This design was run with a modified .lib file in place of the original IHP SG13G2 PDK's. Gate delays, capacitances and power were changed (see the excerpt below), so these are not the results of the original IHP SG13G2. The PDK's .lef, .gds and wire RC files are unchanged.

**config.mk**
```make
export PLATFORM = ihp-sg13g2
export DESIGN_NAME = seq_detector_param
export DESIGN_NICKNAME = d
export VERILOG_FILES = /design/src/rtl/seq_det_pkg.sv /design/src/rtl/seq_det_cmp.sv /design/src/rtl/seq_detector_param.sv
export SDC_FILE = /design/constraint.sdc
export NUM_CORES = 1
export LEC_CHECK = 0
export BUFFER_PORTS_ARGS = -buffer_cell sg13g2_buf_2
export CORE_ASPECT_RATIO = 1.1
export CORE_MARGIN = 20
export CORE_UTILIZATION = 50
export CTS_CLUSTER_DIAMETER = 50
export CTS_CLUSTER_SIZE = 8
export DETAILED_ROUTE_END_ITERATION = 12
export GPL_TIMING_DRIVEN = 0
export LIB_FILES = /design/modified/sg13g2_stdcell_typ_1p20V_25C.lib
export PLACE_DENSITY = 0.83
export REMOVE_ABC_BUFFERS = 1
export SYNTH_ARGS = -nofsm -noshare
export SYNTH_HDL_FRONTEND = slang
export SYNTH_SLANG_ARGS = --single-unit
```
**constraint.sdc**
```tcl
create_clock -name clk -period 2 [get_ports clk]
set_input_delay 0 -clock clk [delete_from_list [all_inputs] [get_ports clk]]
set_output_delay 0 -clock clk [all_outputs]
set_load 0.02 [all_outputs]
```
**src/rtl/seq_det_pkg.sv**
```systemverilog
// rtl/seq_det_pkg.sv - shared constants and helpers for the parametrised sequence detector
package seq_det_pkg;

  localparam logic [4:0] DEF_PAT_5  = 5'b10110;
  localparam int         DEF_LEN_5  = 5;
  localparam int         MASK_MAX_W = 64;

  function automatic logic len_ok(input int unsigned len_in, input int unsigned pat_w);
    return (len_in >= 32'd1) && (len_in <= pat_w);
  endfunction

  // mask[i] = 1 for every bit position that belongs to the active pattern
  function automatic logic [MASK_MAX_W-1:0] len_mask(input int unsigned len);
    logic [MASK_MAX_W-1:0] m;
    for (int unsigned i = 0; i < MASK_MAX_W; i++) begin
      m[i] = (i < len);
    end
    return m;
  endfunction

endpackage

```
**src/rtl/seq_det_cmp.sv**
```systemverilog
// rtl/seq_det_cmp.sv - combinational masked compare of history against the active pattern
module seq_det_cmp
  import seq_det_pkg::*;
#(
  parameter int PAT_W = 8,
  parameter int LEN_W = $clog2(PAT_W) + 1
) (
  input  logic [PAT_W-1:0] hist,
  input  logic [PAT_W-1:0] pat,
  input  logic [LEN_W-1:0] len,
  output logic             eq
);

  logic [PAT_W-1:0] mask;

  always_comb begin
    mask = PAT_W'(len_mask(32'(len)));
    eq   = ((hist ^ pat) & mask) == '0;
  end

endmodule

```
**src/rtl/seq_detector_param.sv**
```systemverilog
// rtl/seq_detector_param.sv - runtime-loadable serial pattern detector with overlap control
// Optional saturating match counter enabled by SEQDET_COUNT_EN.
module seq_detector_param
  import seq_det_pkg::*;
#(
  parameter int               PAT_W   = 8,
  parameter int               LEN_W   = $clog2(PAT_W) + 1,
  parameter logic [PAT_W-1:0] DEF_PAT = PAT_W'(DEF_PAT_5),
  parameter int               DEF_LEN = DEF_LEN_5,
  parameter int               CNT_W   = 16
) (
  input  logic             clk,
  input  logic             rst,
  input  logic             j,
  input  logic             j_valid,
  input  logic             overlap,
  input  logic             pat_load,
  input  logic [PAT_W-1:0] pat_in,
  input  logic [LEN_W-1:0] len_in,
  output logic             w,
  output logic [LEN_W-1:0] fill,
  output logic             cfg_err,
  output logic [CNT_W-1:0] match_cnt
);

  logic [PAT_W-1:0] hist_q, hist_d;
  logic [PAT_W-1:0] pat_q, pat_d;
  logic [LEN_W-1:0] len_q, len_d;
  logic [LEN_W-1:0] fill_q, fill_d;
  logic             w_q, w_d;
  logic             cfg_err_q, cfg_err_d;

  logic [PAT_W-1:0] hist_shift;
  logic [LEN_W:0]   fill_inc;
  logic             eq;
  logic             hit;

  // Compare against the history as it will look once the incoming bit is shifted in
  seq_det_cmp #(.PAT_W(PAT_W), .LEN_W(LEN_W)) u_cmp (
    .hist (hist_shift),
    .pat  (pat_q),
    .len  (len_q),
    .eq   (eq)
  );

  always_comb begin
    hist_shift = {hist_q[PAT_W-2:0], j};
    fill_inc   = {1'b0, fill_q} + (LEN_W+1)'(1);
    hit        = j_valid && !pat_load && eq && (fill_inc >= {1'b0, len_q});

    hist_d    = hist_q;
    pat_d     = pat_q;
    len_d     = len_q;
    fill_d    = fill_q;
    cfg_err_d = cfg_err_q;
    w_d       = 1'b0;

    if (pat_load) begin
      if (len_ok(32'(len_in), 32'(PAT_W))) begin
        pat_d  = pat_in;
        len_d  = len_in;
        fill_d = '0;
        hist_d = '0;
      end else begin
        cfg_err_d = 1'b1;
      end
    end else if (j_valid) begin
      hist_d = hist_shift;
      fill_d = (fill_inc > {1'b0, len_q}) ? len_q : fill_inc[LEN_W-1:0];
      w_d    = hit;
      // Non-overlapping mode forgets the history that produced the match
      if (hit && !overlap) begin
        fill_d = '0;
      end
    end
  end

  always_ff @(posedge clk) begin
    if (!rst) begin
      hist_q    <= '0;
      pat_q     <= DEF_PAT;
      len_q     <= LEN_W'(DEF_LEN);
      fill_q    <= '0;
      w_q       <= 1'b0;
      cfg_err_q <= 1'b0;
    end else begin
      hist_q    <= hist_d;
      pat_q     <= pat_d;
      len_q     <= len_d;
      fill_q    <= fill_d;
      w_q       <= w_d;
      cfg_err_q <= cfg_err_d;
    end
  end

`ifdef SEQDET_COUNT_EN
  logic [CNT_W-1:0] cnt_q, cnt_d;

  always_comb begin
    cnt_d = cnt_q;
    if (hit && (cnt_q != '1)) begin
      cnt_d = cnt_q + CNT_W'(1);
    end
  end

  always_ff @(posedge clk) begin
    if (!rst) begin
      cnt_q <= '0;
    end else begin
      cnt_q <= cnt_d;
    end
  end

  assign match_cnt = cnt_q;
`else
  assign match_cnt = '0;
`endif

  assign w       = w_q;
  assign fill    = fill_q;
  assign cfg_err = cfg_err_q;

endmodule

```
**ihp-sg13g2_excerpts/config.mk**
```make
# Some lines of ihp-sg13g2/config.mk
# A value set with ?= is a default, which the design's own settings replace.
export DONT_USE_CELLS += \
sg13g2_lgcp_1 \
sg13g2_sighold \
sg13g2_slgcp_1 \
sg13g2_dfrbp_2
export CORE_MARGIN ?= 17.5
export PLACE_DENSITY ?= 0.65
export MIN_ROUTING_LAYER    ?= Metal2
export MAX_ROUTING_LAYER    ?= Metal5
```
**ihp-sg13g2_excerpts/tech.lef**
```lef
# Some lines of ihp-sg13g2/lef/sg13g2_tech.lef
LAYER Metal1
  TYPE ROUTING ;
  DIRECTION HORIZONTAL ;
  PITCH 0.42 ;
  WIDTH 0.16 ;
END Metal1
LAYER Metal2
  TYPE ROUTING ;
  DIRECTION VERTICAL ;
  PITCH 0.48 ;
  WIDTH 0.20 ;
END Metal2
LAYER Metal3
  TYPE ROUTING ;
  DIRECTION HORIZONTAL ;
  PITCH 0.42 ;
  WIDTH 0.20 ;
END Metal3
LAYER Metal4
  TYPE ROUTING ;
  DIRECTION VERTICAL ;
  PITCH 0.48 ;
  WIDTH 0.20 ;
END Metal4
LAYER Metal5
  TYPE ROUTING ;
  DIRECTION HORIZONTAL ;
  PITCH 0.42 ;
  WIDTH 0.20 ;
END Metal5
# Some lines of ihp-sg13g2/lef/sg13g2_stdcell.lef
SITE CoreSite
  CLASS CORE ;
  SIZE 0.48 BY 3.78 ;
END CoreSite
```
**ihp-sg13g2_excerpts/setRC.tcl**
```tcl
# Some lines of ihp-sg13g2/setRC.tcl
# kohm/um and pF/um, for estimates until the routed wires are extracted.
set_layer_rc -layer Metal2 -resistance 2.53519E-03 -capacitance 1.69121E-04
set_layer_rc -layer Metal3 -resistance 1.54329E-03 -capacitance 1.82832E-04
set_layer_rc -layer Metal4 -resistance 6.31424E-04 -capacitance 1.66454E-04
set_layer_rc -layer Metal5 -resistance 6.84051E-04 -capacitance 8.57431E-05
set_wire_rc -signal -resistance 2.07259E-03 -capacitance 1.73072E-04
set_wire_rc -clock -resistance 2.48603E-03 -capacitance 1.44812E-04
```
**ihp-sg13g2_excerpts/modified/cells.lib**
```liberty
/* Modified .lib (not the original IHP SG13G2 values) */
/* Excerpt of the modified library that the flow read. It holds, for a selection of cell families,
   the type with the most instances after synthesis of run 1. It also covers part of the worst setup
   path after synthesis of run 1. Some of that path's arcs have their delay table, with only the
   index points near the path's slews and loads. Where several tables fit an arc's edges, the
   slowest sets its delay; tables that set no delay on this path are left out. The other tables are
   samples, cut to their first index points. Everything else is left out. */
/* /design/modified/sg13g2_stdcell_typ_1p20V_25C.lib (modified) */
library (sg13g2_stdcell_typ_1p20V_25C) {
  delay_model : table_lookup;
  capacitive_load_unit (1,pf);
  leakage_power_unit : "1pW";
  time_unit : "1ns";
  voltage_unit : "1V";
  nom_voltage : 1.2;
  power_lut_template (POWER_7x7ds1) {
    variable_1 : input_transition_time;
    variable_2 : total_output_net_capacitance;
  }
  lu_table_template (TIMING_DELAY_7x7ds1) {
    variable_1 : input_net_transition;
    variable_2 : total_output_net_capacitance;
  }
  power_lut_template (passive_POWER_7x1ds1) {
    variable_1 : input_transition_time;
  }
  cell (sg13g2_a21oi_1) {
    area : 9.072;
    cell_leakage_power : 53.8042;
    pin (Y) {
      direction : "output";
      function : "!((A1*A2)+B1)";
      max_capacitance : 0.3;
    }
    pin (A1) {
      direction : "input";
      capacitance : 0.00274267;
    }
    pin (A2) {
      direction : "input";
      capacitance : 0.00277504;
    }
    pin (B1) {
      direction : "input";
      capacitance : 0.00261924;
    }
  }
  cell (sg13g2_a221oi_1) {
    area : 14.5152;
    pin (Y) {
      direction : "output";
      function : "!((A1*A2)+(B1*B2)+C1)";
      max_capacitance : 0.3;
      timing () {
        related_pin : "B1";
        timing_sense : negative_unate;
        timing_type : combinational;
        when : "(A1 * !A2 * B2 * !C1)";
        cell_fall (TIMING_DELAY_7x7ds1) {
          index_1 ("0.0186, 0.0966");
          index_2 ("0.001, 0.0234, 0.039");
          values ( \
            "0.0744889, 0.229085, 0.334113", \
            "0.125893, 0.298073, 0.403823" \
          );
        }
      }
    }
    pin (A1) {
      direction : "input";
      capacitance : 0.00269956;
    }
    pin (A2) {
      direction : "input";
      capacitance : 0.00273225;
    }
    pin (B1) {
      direction : "input";
      capacitance : 0.00266132;
    }
    pin (B2) {
      direction : "input";
      capacitance : 0.00274874;
    }
    pin (C1) {
      direction : "input";
      capacitance : 0.00259887;
    }
  }
  cell (sg13g2_and2_1) {
    area : 9.072;
    cell_leakage_power : 122.473;
    pin (X) {
      direction : "output";
      function : "(A*B)";
      max_capacitance : 0.3;
      timing () {
        related_pin : "A";
        timing_sense : positive_unate;
        timing_type : combinational;
        cell_rise (TIMING_DELAY_7x7ds1) {
          index_1 ("0.0186, 0.0966, 0.174");
          index_2 ("0.001, 0.0234, 0.039");
          values ( \
            "0.0967943, 0.19722, 0.261026", \
            "0.143791, 0.245638, 0.309333", \
            "0.174632, 0.277685, 0.34171" \
          );
        }
      }
    }
    pin (A) {
      direction : "input";
      capacitance : 0.00216118;
    }
    pin (B) {
      direction : "input";
      capacitance : 0.0021557;
    }
  }
  cell (sg13g2_buf_1) {
    area : 7.2576;
    cell_leakage_power : 90.4599;
    pin (X) {
      direction : "output";
      function : "A";
      max_capacitance : 0.3;
      internal_power () {
        related_pin : "A";
        rise_power (POWER_7x7ds1) {
          index_1 ("0.0186, 0.0966");
          index_2 ("0.001, 0.0234");
          values ( \
            "0.00857163, 0.00918663", \
            "0.00816458, 0.00866866" \
          );
        }
      }
    }
    pin (A) {
      direction : "input";
      capacitance : 0.00244446;
    }
  }
  cell (sg13g2_buf_2) {
    area : 9.072;
    pin (X) {
      direction : "output";
      function : "A";
      max_capacitance : 0.6;
      timing () {
        related_pin : "A";
        timing_sense : positive_unate;
        timing_type : combinational;
        cell_rise (TIMING_DELAY_7x7ds1) {
          index_1 ("0.0966, 0.174");
          index_2 ("0.001, 0.0468");
          values ( \
            "0.128107, 0.225671", \
            "0.161294, 0.260888" \
          );
        }
      }
    }
    pin (A) {
      direction : "input";
      capacitance : 0.0028288;
    }
  }
  cell (sg13g2_dfrbpq_1) {
    area : 48.9888;
    cell_leakage_power : 331.835;
    pin (Q) {
      direction : "output";
      function : "IQ";
      max_capacitance : 0.3;
      timing () {
        related_pin : "CLK";
        timing_sense : non_unate;
        timing_type : rising_edge;
        cell_rise (TIMING_DELAY_7x7ds1) {
          index_1 ("0.0186, 0.0966");
          index_2 ("0.0234, 0.039");
          values ( \
            "0.225987, 0.270169", \
            "0.264896, 0.309197" \
          );
        }
      }
    }
    pin (CLK) {
      direction : "input";
      capacitance : 0.00274198;
      internal_power () {
        rise_power (passive_POWER_7x1ds1) {
          index_1 ("0.0186, 0.0966, 0.174");
          values ( \
            "0.0132562, 0.0127926, 0.0128243" \
          );
        }
      }
    }
    pin (D) {
      direction : "input";
      capacitance : 0.00140542;
    }
    pin (RESET_B) {
      direction : "input";
      capacitance : 0.00503579;
    }
    ff (IQ,IQN) {
      clear : "RESET_B'";
      clocked_on : "CLK";
      next_state : "D";
    }
  }
  cell (sg13g2_inv_1) {
    area : 5.4432;
    cell_leakage_power : 43.4722;
    pin (Y) {
      direction : "output";
      function : "!(A)";
      max_capacitance : 0.3;
      timing () {
        related_pin : "A";
        timing_sense : negative_unate;
        timing_type : combinational;
        cell_rise (TIMING_DELAY_7x7ds1) {
          index_1 ("0.0186, 0.0966");
          index_2 ("0.001, 0.0234");
          values ( \
            "0.0193308, 0.0798031", \
            "0.0374434, 0.119736" \
          );
        }
      }
    }
    pin (A) {
      direction : "input";
      capacitance : 0.00312552;
    }
  }
  cell (sg13g2_mux2_1) {
    area : 18.144;
    cell_leakage_power : 110.853;
    pin (X) {
      direction : "output";
      function : "(!S*A0)+(S*A1)";
      max_capacitance : 0.3;
      timing () {
        related_pin : "S";
        timing_sense : negative_unate;
        timing_type : combinational;
        when : "(A0 * !A1)";
        cell_fall (TIMING_DELAY_7x7ds1) {
          index_1 ("0.0186, 0.0966, 0.174");
          index_2 ("0.001, 0.0234");
          values ( \
            "0.173259, 0.255855", \
            "0.21499, 0.297496", \
            "0.241582, 0.323941" \
          );
        }
      }
      internal_power () {
        related_pin : "S";
        rise_power (POWER_7x7ds1) {
          index_1 ("0.0186, 0.0966, 0.174");
          index_2 ("0.001, 0.0234");
          values ( \
            "0.0137059, 0.0142806", \
            "0.013568, 0.0141136", \
            "0.0135209, 0.0139595" \
          );
        }
      }
    }
    pin (A0) {
      direction : "input";
      capacitance : 0.00236347;
    }
    pin (A1) {
      direction : "input";
      capacitance : 0.00245192;
    }
    pin (S) {
      direction : "input";
      capacitance : 0.00429276;
    }
  }
  cell (sg13g2_nand2_1) {
    area : 7.2576;
    cell_leakage_power : 51.1847;
    pin (Y) {
      direction : "output";
      function : "!(A*B)";
      max_capacitance : 0.3;
    }
    pin (A) {
      direction : "input";
      capacitance : 0.00268391;
    }
    pin (B) {
      direction : "input";
      capacitance : 0.00276965;
    }
  }
  cell (sg13g2_nand2b_1) {
    area : 9.072;
    pin (Y) {
      direction : "output";
      function : "!(!A_N*B)";
      max_capacitance : 0.3;
      timing () {
        related_pin : "A_N";
        timing_sense : positive_unate;
        timing_type : combinational;
        cell_rise (TIMING_DELAY_7x7ds1) {
          index_1 ("0.0186, 0.0966, 0.174, 0.3294");
          index_2 ("0.001, 0.0234, 0.039");
          values ( \
            "0.0614661, 0.138724, 0.190079", \
            "0.10082, 0.178752, 0.230328", \
            "0.12564, 0.204285, 0.255779", \
            "0.160613, 0.241901, 0.293291" \
          );
        }
      }
    }
    pin (A_N) {
      direction : "input";
      capacitance : 0.00208523;
    }
    pin (B) {
      direction : "input";
      capacitance : 0.00281359;
    }
  }
  cell (sg13g2_nor2_1) {
    area : 7.2576;
    cell_leakage_power : 53.9003;
    pin (Y) {
      direction : "output";
      function : "!(A+B)";
      max_capacitance : 0.3;
      timing () {
        related_pin : "B";
        timing_sense : negative_unate;
        timing_type : combinational;
        cell_fall (TIMING_DELAY_7x7ds1) {
          index_1 ("0.0966, 0.174, 0.3294");
          index_2 ("0.001, 0.0234, 0.039");
          values ( \
            "0.0440604, 0.122177, 0.160335", \
            "0.0556345, 0.15724, 0.202152", \
            "0.0702466, 0.20967, 0.267552" \
          );
        }
      }
    }
    pin (A) {
      direction : "input";
      capacitance : 0.00307109;
    }
    pin (B) {
      direction : "input";
      capacitance : 0.00294825;
    }
  }
  cell (sg13g2_o21ai_1) {
    area : 9.072;
    cell_leakage_power : 72.1848;
    pin (Y) {
      direction : "output";
      function : "!((A1+A2)*B1)";
      max_capacitance : 0.3;
      timing () {
        related_pin : "A2";
        timing_sense : negative_unate;
        timing_type : combinational;
        cell_rise (TIMING_DELAY_7x7ds1) {
          index_1 ("0.0186, 0.0966");
          index_2 ("0.001, 0.0234");
          values ( \
            "0.102347, 0.378637", \
            "0.15382, 0.440986" \
          );
        }
      }
    }
    pin (A1) {
      direction : "input";
      capacitance : 0.00323669;
    }
    pin (A2) {
      direction : "input";
      capacitance : 0.00320698;
    }
    pin (B1) {
      direction : "input";
      capacitance : 0.00308124;
    }
  }
  cell (sg13g2_or2_1) {
    area : 9.072;
    cell_leakage_power : 75.8307;
    pin (X) {
      direction : "output";
      function : "(A+B)";
      max_capacitance : 0.3;
      timing () {
        related_pin : "A";
        timing_sense : positive_unate;
        timing_type : combinational;
        cell_rise (TIMING_DELAY_7x7ds1) {
          index_1 ("0.0186, 0.0966, 0.174");
          index_2 ("0.001, 0.0234");
          values ( \
            "0.0597487, 0.129681", \
            "0.0991422, 0.16963", \
            "0.124547, 0.195956" \
          );
        }
      }
    }
    pin (A) {
      direction : "input";
      capacitance : 0.00313531;
    }
    pin (B) {
      direction : "input";
      capacitance : 0.00291734;
    }
  }
  cell (sg13g2_tiehi) {
    area : 7.2576;
    cell_leakage_power : 29.6137;
    pin (L_HI) {
      direction : "output";
      function : "1";
    }
  }
  cell (sg13g2_xor2_1) {
    area : 14.5152;
    cell_leakage_power : 136.765;
    pin (X) {
      direction : "output";
      function : "(A^B)";
      max_capacitance : 0.3;
      timing () {
        related_pin : "A";
        timing_sense : non_unate;
        timing_type : combinational;
        cell_rise (TIMING_DELAY_7x7ds1) {
          index_1 ("0.0186, 0.0966");
          index_2 ("0.001, 0.0234, 0.039");
          values ( \
            "0.0775186, 0.25168, 0.370964", \
            "0.115288, 0.295372, 0.415044" \
          );
        }
      }
    }
    pin (A) {
      direction : "input";
      capacitance : 0.00597508;
    }
    pin (B) {
      direction : "input";
      capacitance : 0.00534103;
    }
  }
}
```
# results with the modified .lib
The excerpt's cells in the synthesized netlist of run 1
{ "synth_cell_usage": {"columns": ["lib_cell", "n", "total_area_um2"], "rows": [
  ["dfrbpq_1", 25, 1224.7],
  ["buf_1", 19, 137.9],
  ["inv_1", 15, 81.6],
  ["o21ai_1", 14, 127.0],
  ["and2_1", 12, 108.9],
  ["nand2_1", 11, 79.8],
  ["a21oi_1", 10, 90.7],
  ["mux2_1", 8, 145.2],
  ["xor2_1", 8, 116.1],
  ["nor2_1", 8, 58.1],
  ["a221oi_1", 7, 101.6],
  ["nand2b_1", 4, 36.3],
  ["buf_2", 2, 18.1],
  ["or2_1", 2, 18.1],
  ["tiehi", 1, 7.3],
  ["other types (16)", 36, 411.6],
  ["all cells", 182, 2763.0]
]} }

Worst setup path after synthesis of run 1, arc by arc
OpenSTA, ideal clock, no wires.
{ "synth_path_start": {"path_kind": "reg-to-reg", "launch_clock_arrival_ns": 0.0000} }
{ "synth_path_arcs": {"columns": ["lib_cell", "arc", "edges", "input_transition_ns", "fanout", "output_load_pF", "cell_delay_ns"], "rows": [
  ["dfrbpq_1", "CLK to Q", "rise to rise", 0.0000, 3, 0.0258, 0.2235],
  ["buf_2", "A to X", "rise to rise", 0.1150, 10, 0.0287, 0.1952],
  ["nand2b_1", "A_N to Y", "rise to rise", 0.0973, 1, 0.0026, 0.1068],
  ["a221oi_1", "B1 to Y", "rise to fall", 0.0438, 1, 0.0030, 0.1057],
  ["nor4_1", "B to Y", "fall to rise", 0.1584, 3, 0.0092, 0.2537],
  ["nor2_1", "B to Y", "rise to fall", 0.2237, 2, 0.0061, 0.0862],
  ["nor3_1", "B to Y", "fall to rise", 0.0630, 2, 0.0087, 0.1575],
  ["mux2_1", "S to X", "rise to fall", 0.1537, 1, 0.0030, 0.2421],
  ["o21ai_1", "A2 to Y", "fall to rise", 0.0456, 1, 0.0014, 0.1251]
]} }
{ "synth_path_end": {"arrival_time_ns": 1.4958, "t_required_ns": 1.8562, "slack_ns": 0.3604} }

# results with the modified .lib
==> parameters.txt, run 1 <==
Parameter                              Value

Outcome
  Outcome ... finished, final reports clean

Global routing
  Wire length of the first global-routing pass ... 8150 um
  Pin count of the biggest net entering global routing ... 9
  Via count of the first global-routing pass ... 1283
  Number of antenna violations at the first check in global routing ... 0
  Total routing usage reported by global routing ... 5.72%
  GR Overflow Total ... 0

Setup path
  CP endpoint kind ... flip-flop
  Slowest-stage cell, CP ... sg13g2_a221oi_1
  Critical path start-end classification ... reg2reg
  Startpoint type of the worst setup path ... flip-flop
  Buffers & Inverters on Critical Path ... 2
  Biggest cell delay along the critical path ... 320 ps
  Maximum fanout along the worst path ... 8
  Data required, critical path ... 2160 ps
  Worst EP arrival ... 1980 ps
  Cell breakdown of the critical path ... buf_4 -> nand2b_1 -> a221oi_1 -> buf_1 -> a221oi_1 -> nor2_1 -> nand3b_1 -> a21oi_1 -> a21oi_1
  Family of cells with the greatest summed delay on the critical path ... compound AO/OA/AOI/OAI gates

Synth
  Synth cell count leaders ... sg13g2_dfrbpq_1, sg13g2_buf_1, sg13g2_inv_1
  Most instantiated library cell after synthesis ... sg13g2_dfrbpq_1
  Synthesized area per cell ... 15.2 um2
  Number of instances in the synthesized netlist ... 182
  Sequential fraction of the synthesis area ... 44.3%
  Yosys cell types ... 31
  Synth area leader ... sg13g2_dfrbpq_1
  Yosys warnings ... 1
  Dominant synthesized flop cell ... sg13g2_dfrbpq_1
  Number of synthesized register bits ... 25
  Netlist area before placement ... 0.00276 mm2
  Area share of the largest cell type after synthesis ... 44.3%
  Leading cell types by total area after synthesis ... sg13g2_dfrbpq_1, sg13g2_mux2_1, sg13g2_buf_1, sg13g2_o21ai_1, sg13g2_xor2_1

Clock network
  Clock tree from TritonCTS ... done
  Worst-case clock buffer depth ... 2
  Clock sink total ... 25
  Total clock buffers created by CTS ... 5
  Clock latency reported for the late side of the worst-skew pair ... 280 ps
  Root Buffer Master ... sg13g2_buf_4
  Clk pin slew, worst setup/hold paths ... 60 ps
  H-tree level count ... 2

Floorplan
  Width of the die ... 111 um
  Floorplan core area ... 0.00507 mm2
  Height of the die ... 118 um
  Number of standard-cell rows in the floorplan ... 19
  Area enclosed by the die boundary ... 0.0131 mm2
  Tapcells inserted ... 0
  Starting density of the core ... 54.5%
  I/O pin cnt ... 40

Timing
  Min Tclk post-route ... 1830 ps
  Unrepaired setup endpoints after global routing ... false
  Final period utilization ... 91.4%
  Peak clock frequency supported by timing ... 547 MHz
  Final setup skew ... 0.991 ps
  Total of endpoints with negative setup slack in the final report ... 0
  Hold violation count in the final report ... 0
  Aggregate negative setup slack ... 0 ps
  Relative slew margins ... 85.4%
  Number of max-fanout violations in the final report ... 0
  Pin slew with the least headroom to its limit ... 367 ps
  Slew Viols, Final ... 0

Cells and area
  Fraction of layout instances using a drive strength above 1 ... 16.3%
  Final cell count without fillers ... 246
  Number of nets in the layout ... 263
  Number of diodes added for antenna fixing ... 0
  Synthesis-to-layout area growth ... 20.5%

Route
  1st-iter DRT viols ... 121
  Remaining routing DRC violations ... 0
  Detailed-routed wire length on Metal4 ... 268 um
  Detail-routed net length per standard cell ... 21.3 um
  Number of nets with antenna violations after detailed routing ... 0
  Post-DR vias/cell ... 5.26
  Total detailed-routing wirelength ... 5250 um
  Detailed-routed wire length on Metal3 ... 2080 um
  Detailed-router iteration count before antenna repair ... 4
  Routed Metal2 length ... 2910 um
  Via count ... 1295

Power and ir drop
  Largest vdd supply drop ... 2.94 mV
  Static leakage ... 67.9 nW
  Total power density per cell area ... 375 mW/mm2

Place
  HPWL after DPL ... 4190 um
  Final weighted congestion in routability-driven placement ... 0.505
  Total instance count after detailed placement ... 235
  Port Buf Inserts ... 23

Min path
  Kind of path behind the tightest hold check ... in2reg

Flow run
  Max-Cap Viols ... 0
-- sequential cells by signal, summed over array words and instances, names as in the netlist --
signal,flops
len_q,4
pat_q,8
cfg_err,1
hist_q,7
fill,4
w,1
-- area by class of cell --
| cell class | instances | area, um2 |
|---|---|---|
| Fill cell | 273 | 1740 |
| Multi-Input combinational cell | 118 | 1270 |
| Sequential cell | 25 | 1220 |
| Timing Repair Buffer | 39 | 352 |
| Tie cell | 41 | 298 |
| Clock buffer | 8 | 99.8 |
| Inverter | 15 | 81.6 |
-- layer usage --
| metal | GRT usage, % | share of wire, % | up-vias |
|---|---|---|---|
| Metal1 | - | - | 713 |
| Metal2 | 15.4 | 55 | 535 |
| Metal3 | 8.29 | 40 | 47 |
| Metal4 | 0.184 | 5.1 | 0 |
| Metal5 | 0 | 0 | - |
-- final timing paths --
path / startpoint / to / slack, ps / cells after the start
worst min-delay path: pat_in[1] / pat_q[1] / 10 / 3
worst max-delay path: fill[0] / fill[3] / 170 / 9
worst min register to register: cfg_err / cfg_err / 330 / 2
worst max register to register: fill[0] / fill[3] / 170 / 9
-- power by group --
part / switching (W) / internal (W)
combinational: 0.0000687 / 0.0000668
clock: 0.000107 / 0.000180
sequential: 0.00000869 / 0.000816
total: 0.000184 / 0.00106
-- worst register-to-register path, delay by kind of cell (launching register included) --
family,cells,stage delay [ps]
AO/OA/AOI/OAI,4,740
AND/OR/NAND/NOR,3,420
buffers and inverters,2,350
flip-flops,1,210
-- cell usage in the layout, fill, tap and decap left out, drive strengths merged --
master and count:
dfrbpq 25, dlygate4sd3 1, nand2b 4, nor2b 5, buf 46, or2 2
or3 1, xor2 8, a21oi 11, a22oi 8, nor3 4, and3 2
and2 12, nor4 4, nand3 2, nand3b 2, nor2 8, xnor2 2
a21o 2, tielo 16, a221oi 7, inv 15, mux2 8, nand2 12
tiehi 25, o21ai 14
-- cell families (layout without fill, tap and decap cells) --
logic type,count (synthesis),count (layout),share of synthesized area [%]
AOI/OAI and AO/OA,42,42,16.1
muxes,8,8,5.25
buffers and inverters,37,62,9.46
and+or+nand+nor,58,58,19.0
other,2,41,0.525
DFF,25,25,44.3
xor gates and xnor gates,10,10,5.25
-- repair_timing --
action / in CTS / in global routing
hold buffers: 0 / 1
gates resized for setup: 0 / 7
setup buffers: 0 / 2
endpoints found under the hold margin: 0 / 1
endpoints found under the setup margin: 0 / 4
-- metrics by stage --
step / hold WS (ps) / cell area [um2] / util, % / power, W / setup WS, ps
final: 12.8 / 3330 / 65.7 / 0.00125 / 173
after floorplan: 70.7 / 2870 / - / 0.000920 / 327
after global routing: 18.9 / 3330 / 65.7 / 0.00128 / 7.81
after CTS: 2.00 / 3270 / 64.5 / 0.00125 / 36.7
after global placement: 282 / 3080 / 60.7 / 0.000954 / 139
after detailed placement: 286 / 3170 / 62.5 / 0.000965 / 50.2
Power figures use the tool's default switching activity.
==> inputs of run 2 (changes only) <==
--- a/config.mk
+++ b/config.mk
@@ -6,7 +6,6 @@
 export NUM_CORES = 1
 export LEC_CHECK = 0
 export BUFFER_PORTS_ARGS = -buffer_cell sg13g2_buf_2
-export CORE_ASPECT_RATIO = 1.1
 export CORE_MARGIN = 20
 export CORE_UTILIZATION = 50
 export CTS_CLUSTER_DIAMETER = 50
# results with the modified .lib
==> parameters.txt, run 2 (synthesis results as in run 1) <==
Parameter                              Value

Outcome
  Outcome ... finished, final reports clean

Power and ir drop
  Total power density per cell area ... 366 mW/mm2 (-2.3%)
  Total chip power ... 0.00126 W (+1.3%)
  Largest vdd supply drop ... 2.83 mV (-3.9%)
  Static leakage ... 65.7 nW (-3.3%)

Floorplan
  Number of standard-cell rows in the floorplan ... 18 (-1)
  I/O pin cnt ... 40 (unchanged)
  Floorplan core area ... 0.00503 mm2 (-0.75%)
  Area enclosed by the die boundary ... 0.0131 mm2 (about the same)
  Tapcells inserted ... 0 (unchanged)
  Width of the die ... 114 um (+3.1%)
  Height of the die ... 114 um (-3.1%)
  Starting density of the core ... 54.9% (+0.41 points)

Place
  Port Buf Inserts ... 23 (unchanged)
  Final weighted congestion in routability-driven placement ... 0.484 (-4.3%)
  Placement Cell Area ... 0.00317 mm2 (unchanged)
  Total instance count after detailed placement ... 235 (unchanged)
  HPWL after DPL ... 4170 um (-0.60%)

Route
  Routed Metal2 length ... 3020 um (+3.9%)
  Detailed-routed wire length on Metal4 ... 215 um (-20%)
  1st-iter DRT viols ... 116 (-4.1%)
  Post-DR vias/cell ... 5.11 (-3.0%)
  Total detailed-routing wirelength ... 5240 um (-0.25%)
  Detailed-routed wire length on Metal3 ... 2000 um (-3.6%)
  Number of nets with antenna violations after detailed routing ... 0 (unchanged)
  Detail-routed net length per standard cell ... 20.6 um (-3.4%)
  Remaining routing DRC violations ... 0 (unchanged)
  Via count ... 1297 (+0.15%)
  Detailed-router iteration count before antenna repair ... 4 (unchanged)

Clock network
  Clock latency reported for the late side of the worst-skew pair ... 280 ps (about the same)
  Worst-case clock buffer depth ... 2 (unchanged)
  Root Buffer Master ... sg13g2_buf_4
  Total clock buffers created by CTS ... 5 (unchanged)
  Clock tree from TritonCTS ... done
  H-tree level count ... 2 (unchanged)
  Clock sink total ... 25 (unchanged)
  Clk pin slew, worst setup/hold paths ... 60 ps (about the same)

Setup path
  Data required, critical path ... 2160 ps (about the same)
  Cell breakdown of the critical path ... buf_8 -> and2_1 -> a221oi_1 -> a221oi_1 -> nor4_1 -> nand3b_1 -> nand2_2 -> o21ai_1
  Family of cells with the greatest summed delay on the critical path ... simple AND/OR/NAND/NOR gates
  Slowest-stage cell, CP ... sg13g2_a221oi_1
  Internal reg-to-reg setup slack ... 140 ps (-30 ps)
  Buffers & Inverters on Critical Path ... 1 (-1)
  Destination of the worst register-to-register timing path ... fill[0]
  Critical path start-end classification ... reg2reg
  CP dominant cell by count ... sg13g2_a221oi_1
  Worst EP arrival ... 2020 ps (+40 ps)
  Biggest cell delay along the critical path ... 270 ps (-50 ps)
  Maximum fanout along the worst path ... 8 (unchanged)
  Worst reg2reg path startpoint ... len_q[1]
  Startpoint type of the worst setup path ... flip-flop
  CP endpoint kind ... flip-flop
  Depth of the worst register-to-register path ... 8 (-1)

Timing
  Worst Hold Slack ... 24.8 ps (+12.0 ps)
  Min Tclk post-route ... 1860 ps (+33.8 ps)
  Pin slew with the least headroom to its limit ... 332 ps (-34.8 ps)
  Peak clock frequency supported by timing ... 537 MHz (-1.8%)
  Hold violation count in the final report ... 0 (unchanged)
  Slew Viols, Final ... 0 (unchanged)
  Number of max-fanout violations in the final report ... 0 (unchanged)
  Final period utilization ... 93.1% (+1.7 points)
  Relative slew margins ... 86.7% (+1.4 points)
  Final setup skew ... 3.88 ps (+2.89 ps)
  Total of endpoints with negative setup slack in the final report ... 0 (unchanged)

Global routing
  Total routing usage reported by global routing ... 5.88% (+0.16 points)
  Pin count of the biggest net entering global routing ... 9 (unchanged)
  GR Overflow Total ... 0 (unchanged)
  Wire length of the first global-routing pass ... 8300 um (+1.9%)
  Via count of the first global-routing pass ... 1340 (+4.4%)
  Number of antenna violations at the first check in global routing ... 0 (unchanged)

Cells and area
  Final cell count without fillers ... 254 (+3.3%)
  Post-layout utilization of the core ... 68.7% (+3.0 points)
  Flip-flop count of the largest register, all copies and words added ... 8 (unchanged)
  Number of diodes added for antenna fixing ... 0 (unchanged)
  Synthesis-to-layout area growth ... 25.0%
  Number of nets in the layout ... 271 (+3.0%)
  Filler instances ... 264 (-3.3%)
  Finished layout cell area ... 0.00345 mm2 (+3.7%)
  Commonest non-fill, non-tap cells in the layout ... sg13g2_buf_2, sg13g2_tiehi, sg13g2_dfrbpq_1
  Fraction of layout instances using a drive strength above 1 ... 16.9% (+0.67 points)
  Largest registers ... pat_q (8), hist_q (7)
  Most common cell after layout, fill and taps aside ... sg13g2_buf_2
  Reg with most FFs ... pat_q

Min path
  Kind of path behind the tightest hold check ... in2reg
  Hold path startpoint ... pat_in[2]
  Worst hold path depth ... 3 (unchanged)
  Endpoint with the worst hold slack ... pat_q[2]

Flow run
  Max-Cap Viols ... 0 (unchanged)
==> run 2: cell types whose count changed in the layout (fill, tap and decap cells not counted), sizes merged <==
cell and change:
dlygate4sd3 +3, buf +5
==> run 2: power by group <==
part / total (W) / switching (W) / internal (W)
registers: 0.000826 / 0.00000903 / 0.000817
logic: 0.000148 / 0.0000694 / 0.0000783
clock network: 0.000290 / 0.000109 / 0.000181
total: 0.00126 / 0.000188 / 0.00108
==> run 2: worst max path at each step <==
| stage | cells after the start | from | endpoint |
|---|---|---|---|
| after floorplan | 7 | fill[0] | fill[3] |
| after detailed placement | 8 | len_q[1] | fill[3] |
| after global placement | 7 | fill[0] | fill[3] |
| after CTS | 8 | len_q[1] | fill[3] |
| after global routing | 8 | fill[0] | fill[0] |
| final | 8 | len_q[1] | fill[0] |
==> run 2: through the flow <==
step | TNS (ps) | setup WS, ps
global placement | 0 | 163
floorplan | 0 | 327
detailed placement | 0 | 31.1
finish | 0 | 139
CTS | 0 | 15.5
global route | -81.2 | -31.1
==> run 2: routing by layer <==
layer   GRT usage (%)  part of all wire [%]  vias to the layer above
Metal5              0                     0                        -
Metal4          0.187                   4.1                        0
Metal3           7.98                    38                       37
Metal2           16.5                    58                      526
Metal1              -                     -                      734
==> run 2: final cells by class <==
class,instances,area [um2],area share [%]
Inverter,15,81.6,2.36
Clock buffer,8,99.8,2.89
Sequential cell,25,1230,35.6
Tie cell,41,298,8.62
Timing Repair Buffer,47,475,13.8
Multi-Input combinational cell,118,1270,36.7
==> run 2: repair_timing <==
action / 4_1_cts / 5_1_grt
endpoints found under the hold margin: 3 / 1
endpoints found under the setup margin: 0 / 4
setup buffers: 0 / 7
hold buffers: 3 / 1
gates resized for setup: 0 / 15
==> run 2: tightest hold or removal path, delay by kind of cell <==
| family | cells | cell delay, ps |
|---|---|---|
| buf+inv | 1 | 80 |
| compound gates | 1 | 120 |
| simple gates | 1 | 80 |
==> inputs of run 3 (changes only) <==
==> constraint.sdc (replaced) <==
create_clock -name clk -period 2.2 [get_ports clk]
set_input_delay 0 -clock clk [delete_from_list [all_inputs] [get_ports clk]]
set_output_delay 0 -clock clk [all_outputs]
set_load 0.02 [all_outputs]
# results with the modified .lib
==> parameters.txt, run 3 (synthesis results as in run 1) <==
Parameter                              Value

Outcome
  Outcome ... finished, final reports clean

Power and ir drop
  Static leakage ... 66.7 nW (+1.5%)
  Largest vdd supply drop ... 2.77 mV (-2.2%)
  Total power density per cell area ... 340 mW/mm2 (-7.2%)

Route
  Number of nets with antenna violations after detailed routing ... 0 (unchanged)
  Detailed-router iteration count before antenna repair ... 4 (unchanged)
  Total detailed-routing wirelength ... 5080 um (-3.0%)
  1st-iter DRT viols ... 110 (-5.2%)
  Via count ... 1259 (-2.9%)
  Post-DR vias/cell ... 5.06 (-0.98%)
  Detail-routed net length per standard cell ... 20.4 um (-1.1%)
  Remaining routing DRC violations ... 0 (unchanged)

Global routing
  Total routing usage reported by global routing ... 5.88% (unchanged)
  GR Overflow Total ... 0 (unchanged)
  Via count of the first global-routing pass ... 1340 (unchanged)
  Pin count of the biggest net entering global routing ... 9 (unchanged)
  Wire length of the first global-routing pass ... 8300 um (unchanged)
  Number of antenna violations at the first check in global routing ... 0 (unchanged)

Floorplan
  Starting density of the core ... 54.9% (unchanged)
  Area enclosed by the die boundary ... 0.0131 mm2 (unchanged)
  Tapcells inserted ... 0 (unchanged)
  Width of the die ... 114 um (unchanged)
  I/O pin cnt ... 40 (unchanged)
  Floorplan core area ... 0.00503 mm2 (unchanged)
  Number of standard-cell rows in the floorplan ... 18 (unchanged)
  Height of the die ... 114 um (unchanged)

Setup path
  Biggest cell delay along the critical path ... 260 ps (about the same)
  Critical path start-end classification ... reg2reg
  CP endpoint kind ... flip-flop
  Worst EP arrival ... 2130 ps (+110 ps)
  Setup crit start ... len_q[1]
  Data required, critical path ... 2360 ps (+200 ps)
  Maximum fanout along the worst path ... 8 (unchanged)
  Internal reg-to-reg setup slack ... 240 ps (+100 ps)
  Cell breakdown of the critical path ... buf_1 -> and2_1 -> a221oi_1 -> a221oi_1 -> nor4_1 -> nand3b_1 -> a21oi_1 -> a21oi_1
  Worst reg2reg path startpoint ... len_q[1]
  Startpoint type of the worst setup path ... flip-flop
  Slowest-stage cell, CP ... sg13g2_a221oi_1

Cells and area
  Number of diodes added for antenna fixing ... 0 (unchanged)
  Most common cell after layout, fill and taps aside ... sg13g2_buf_2
  Flip-flop count of the largest register, all copies and words added ... 8 (unchanged)
  Fraction of layout instances using a drive strength above 1 ... 14.5% (-2.5 points)
  Filler instances ... 270 (+2.3%)
  Post-layout utilization of the core ... 66.6% (-2.0 points)
  Reg with most FFs ... pat_q
  Number of nets in the layout ... 266 (-1.8%)
  Largest registers ... pat_q (8), hist_q (7)
  Commonest non-fill, non-tap cells in the layout ... sg13g2_buf_2, sg13g2_dfrbpq_1, sg13g2_tiehi
  Final cell count without fillers ... 249 (-2.0%)
  Synthesis-to-layout area growth ... 21.3%

Timing
  Min Tclk post-route ... 1960 ps (+104 ps)
  Relative slew margins ... 86.8% (about the same)
  Hold violation count in the final report ... 0 (unchanged)
  Peak clock frequency supported by timing ... 509 MHz (-5.3%)
  Final period utilization ... 89.3% (-3.8 points)
  Total of endpoints with negative setup slack in the final report ... 0 (unchanged)
  Final setup skew ... 3.92 ps (+0.0398 ps)
  Unrepaired setup endpoints after global routing ... false
  Number of max-fanout violations in the final report ... 0 (unchanged)
  Slew Viols, Final ... 0 (unchanged)
  Aggregate negative setup slack ... 0 ps (unchanged)
  Pin slew with the least headroom to its limit ... 332 ps (-0.573 ps)

Clock network
  Clk pin slew, worst setup/hold paths ... 60 ps (about the same)
  Clock tree from TritonCTS ... done
  Total clock buffers created by CTS ... 5 (unchanged)
  Root Buffer Master ... sg13g2_buf_4
  Clock latency reported for the late side of the worst-skew pair ... 280 ps (about the same)
  Clock sink total ... 25 (unchanged)
  Worst-case clock buffer depth ... 2 (unchanged)
  H-tree level count ... 2 (unchanged)

Min path
  Kind of path behind the tightest hold check ... in2reg
  Hold path startpoint ... pat_in[2]

Flow run
  Max-Cap Viols ... 0 (unchanged)

Place
  HPWL after DPL ... 4170 um (unchanged)
  Final weighted congestion in routability-driven placement ... 0.484 (unchanged)
  Port Buf Inserts ... 23 (unchanged)
  Total instance count after detailed placement ... 235 (unchanged)
run 3: cell types whose count changed in the layout (fill, tap and decap cells not counted), moves of 2 or more:
cell,delta
sg13g2_buf_8,-3
sg13g2_dfrbpq_1,+3
sg13g2_dfrbpq_2,-3
sg13g2_buf_1,-2
run 3: worst max-delay path, delay by kind of cell, from the launching register on:
| kind | cells | cell delay [ps] |
|---|---|---|
| and+or+nand+nor | 3 | 640 |
| DFF | 1 | 220 |
| AOI/OAI and AO/OA | 4 | 780 |
| buffers and inverters | 1 | 200 |
run 3: path summary, 6_finish.rpt:
check	to	depth (start not counted)
max	fill[3]	8
min	pat_q[2]	3
max reg2reg	fill[3]	8
min reg2reg	cfg_err	2
run 3: cell type report:
type                       instances  area, um2  share of cell area (%)
inverter                          15       81.6                    2.44
timing repair buffer              42        385                    11.5
sequential                        25       1220                    36.5
clock buffer                       8       99.8                    2.98
multi-input combinational        118       1260                    37.7
tie                               41        298                    8.88
run 3: through the flow:
step	area, um2	total power [W]	worst slack, ps	hold WS [ps]
after floorplan	2870	0.000836	527	70.7
after CTS	3320	0.00114	215	5.14
after global placement	3080	0.000868	363	286
after global routing	3350	0.00118	21.7	28.8
final	3350	0.00114	235	24.6
after detailed placement	3170	0.000877	231	285
run 3: timing repair:
action | in CTS | in global routing
setup buffers | 0 | 2
setup endpoints to repair | 0 | 4
gates resized for setup | 0 | 1
endpoints found under the hold margin | 3 | 1
hold buffers | 3 | 1
run 3: layer usage:
layer   up-vias  GRT usage (%)  wire length [um]
Metal4        0          0.187               166
Metal5        -              0                 0
Metal3       37           7.98              1970
Metal2      500           16.5              2940
Metal1      722              -                 -
run 3: where the power goes:
part           total (W)  internal (W)  switching [W]
Combinational   0.000125     0.0000633      0.0000613
Clock           0.000264      0.000164      0.0000997
Sequential      0.000749      0.000742     0.00000762
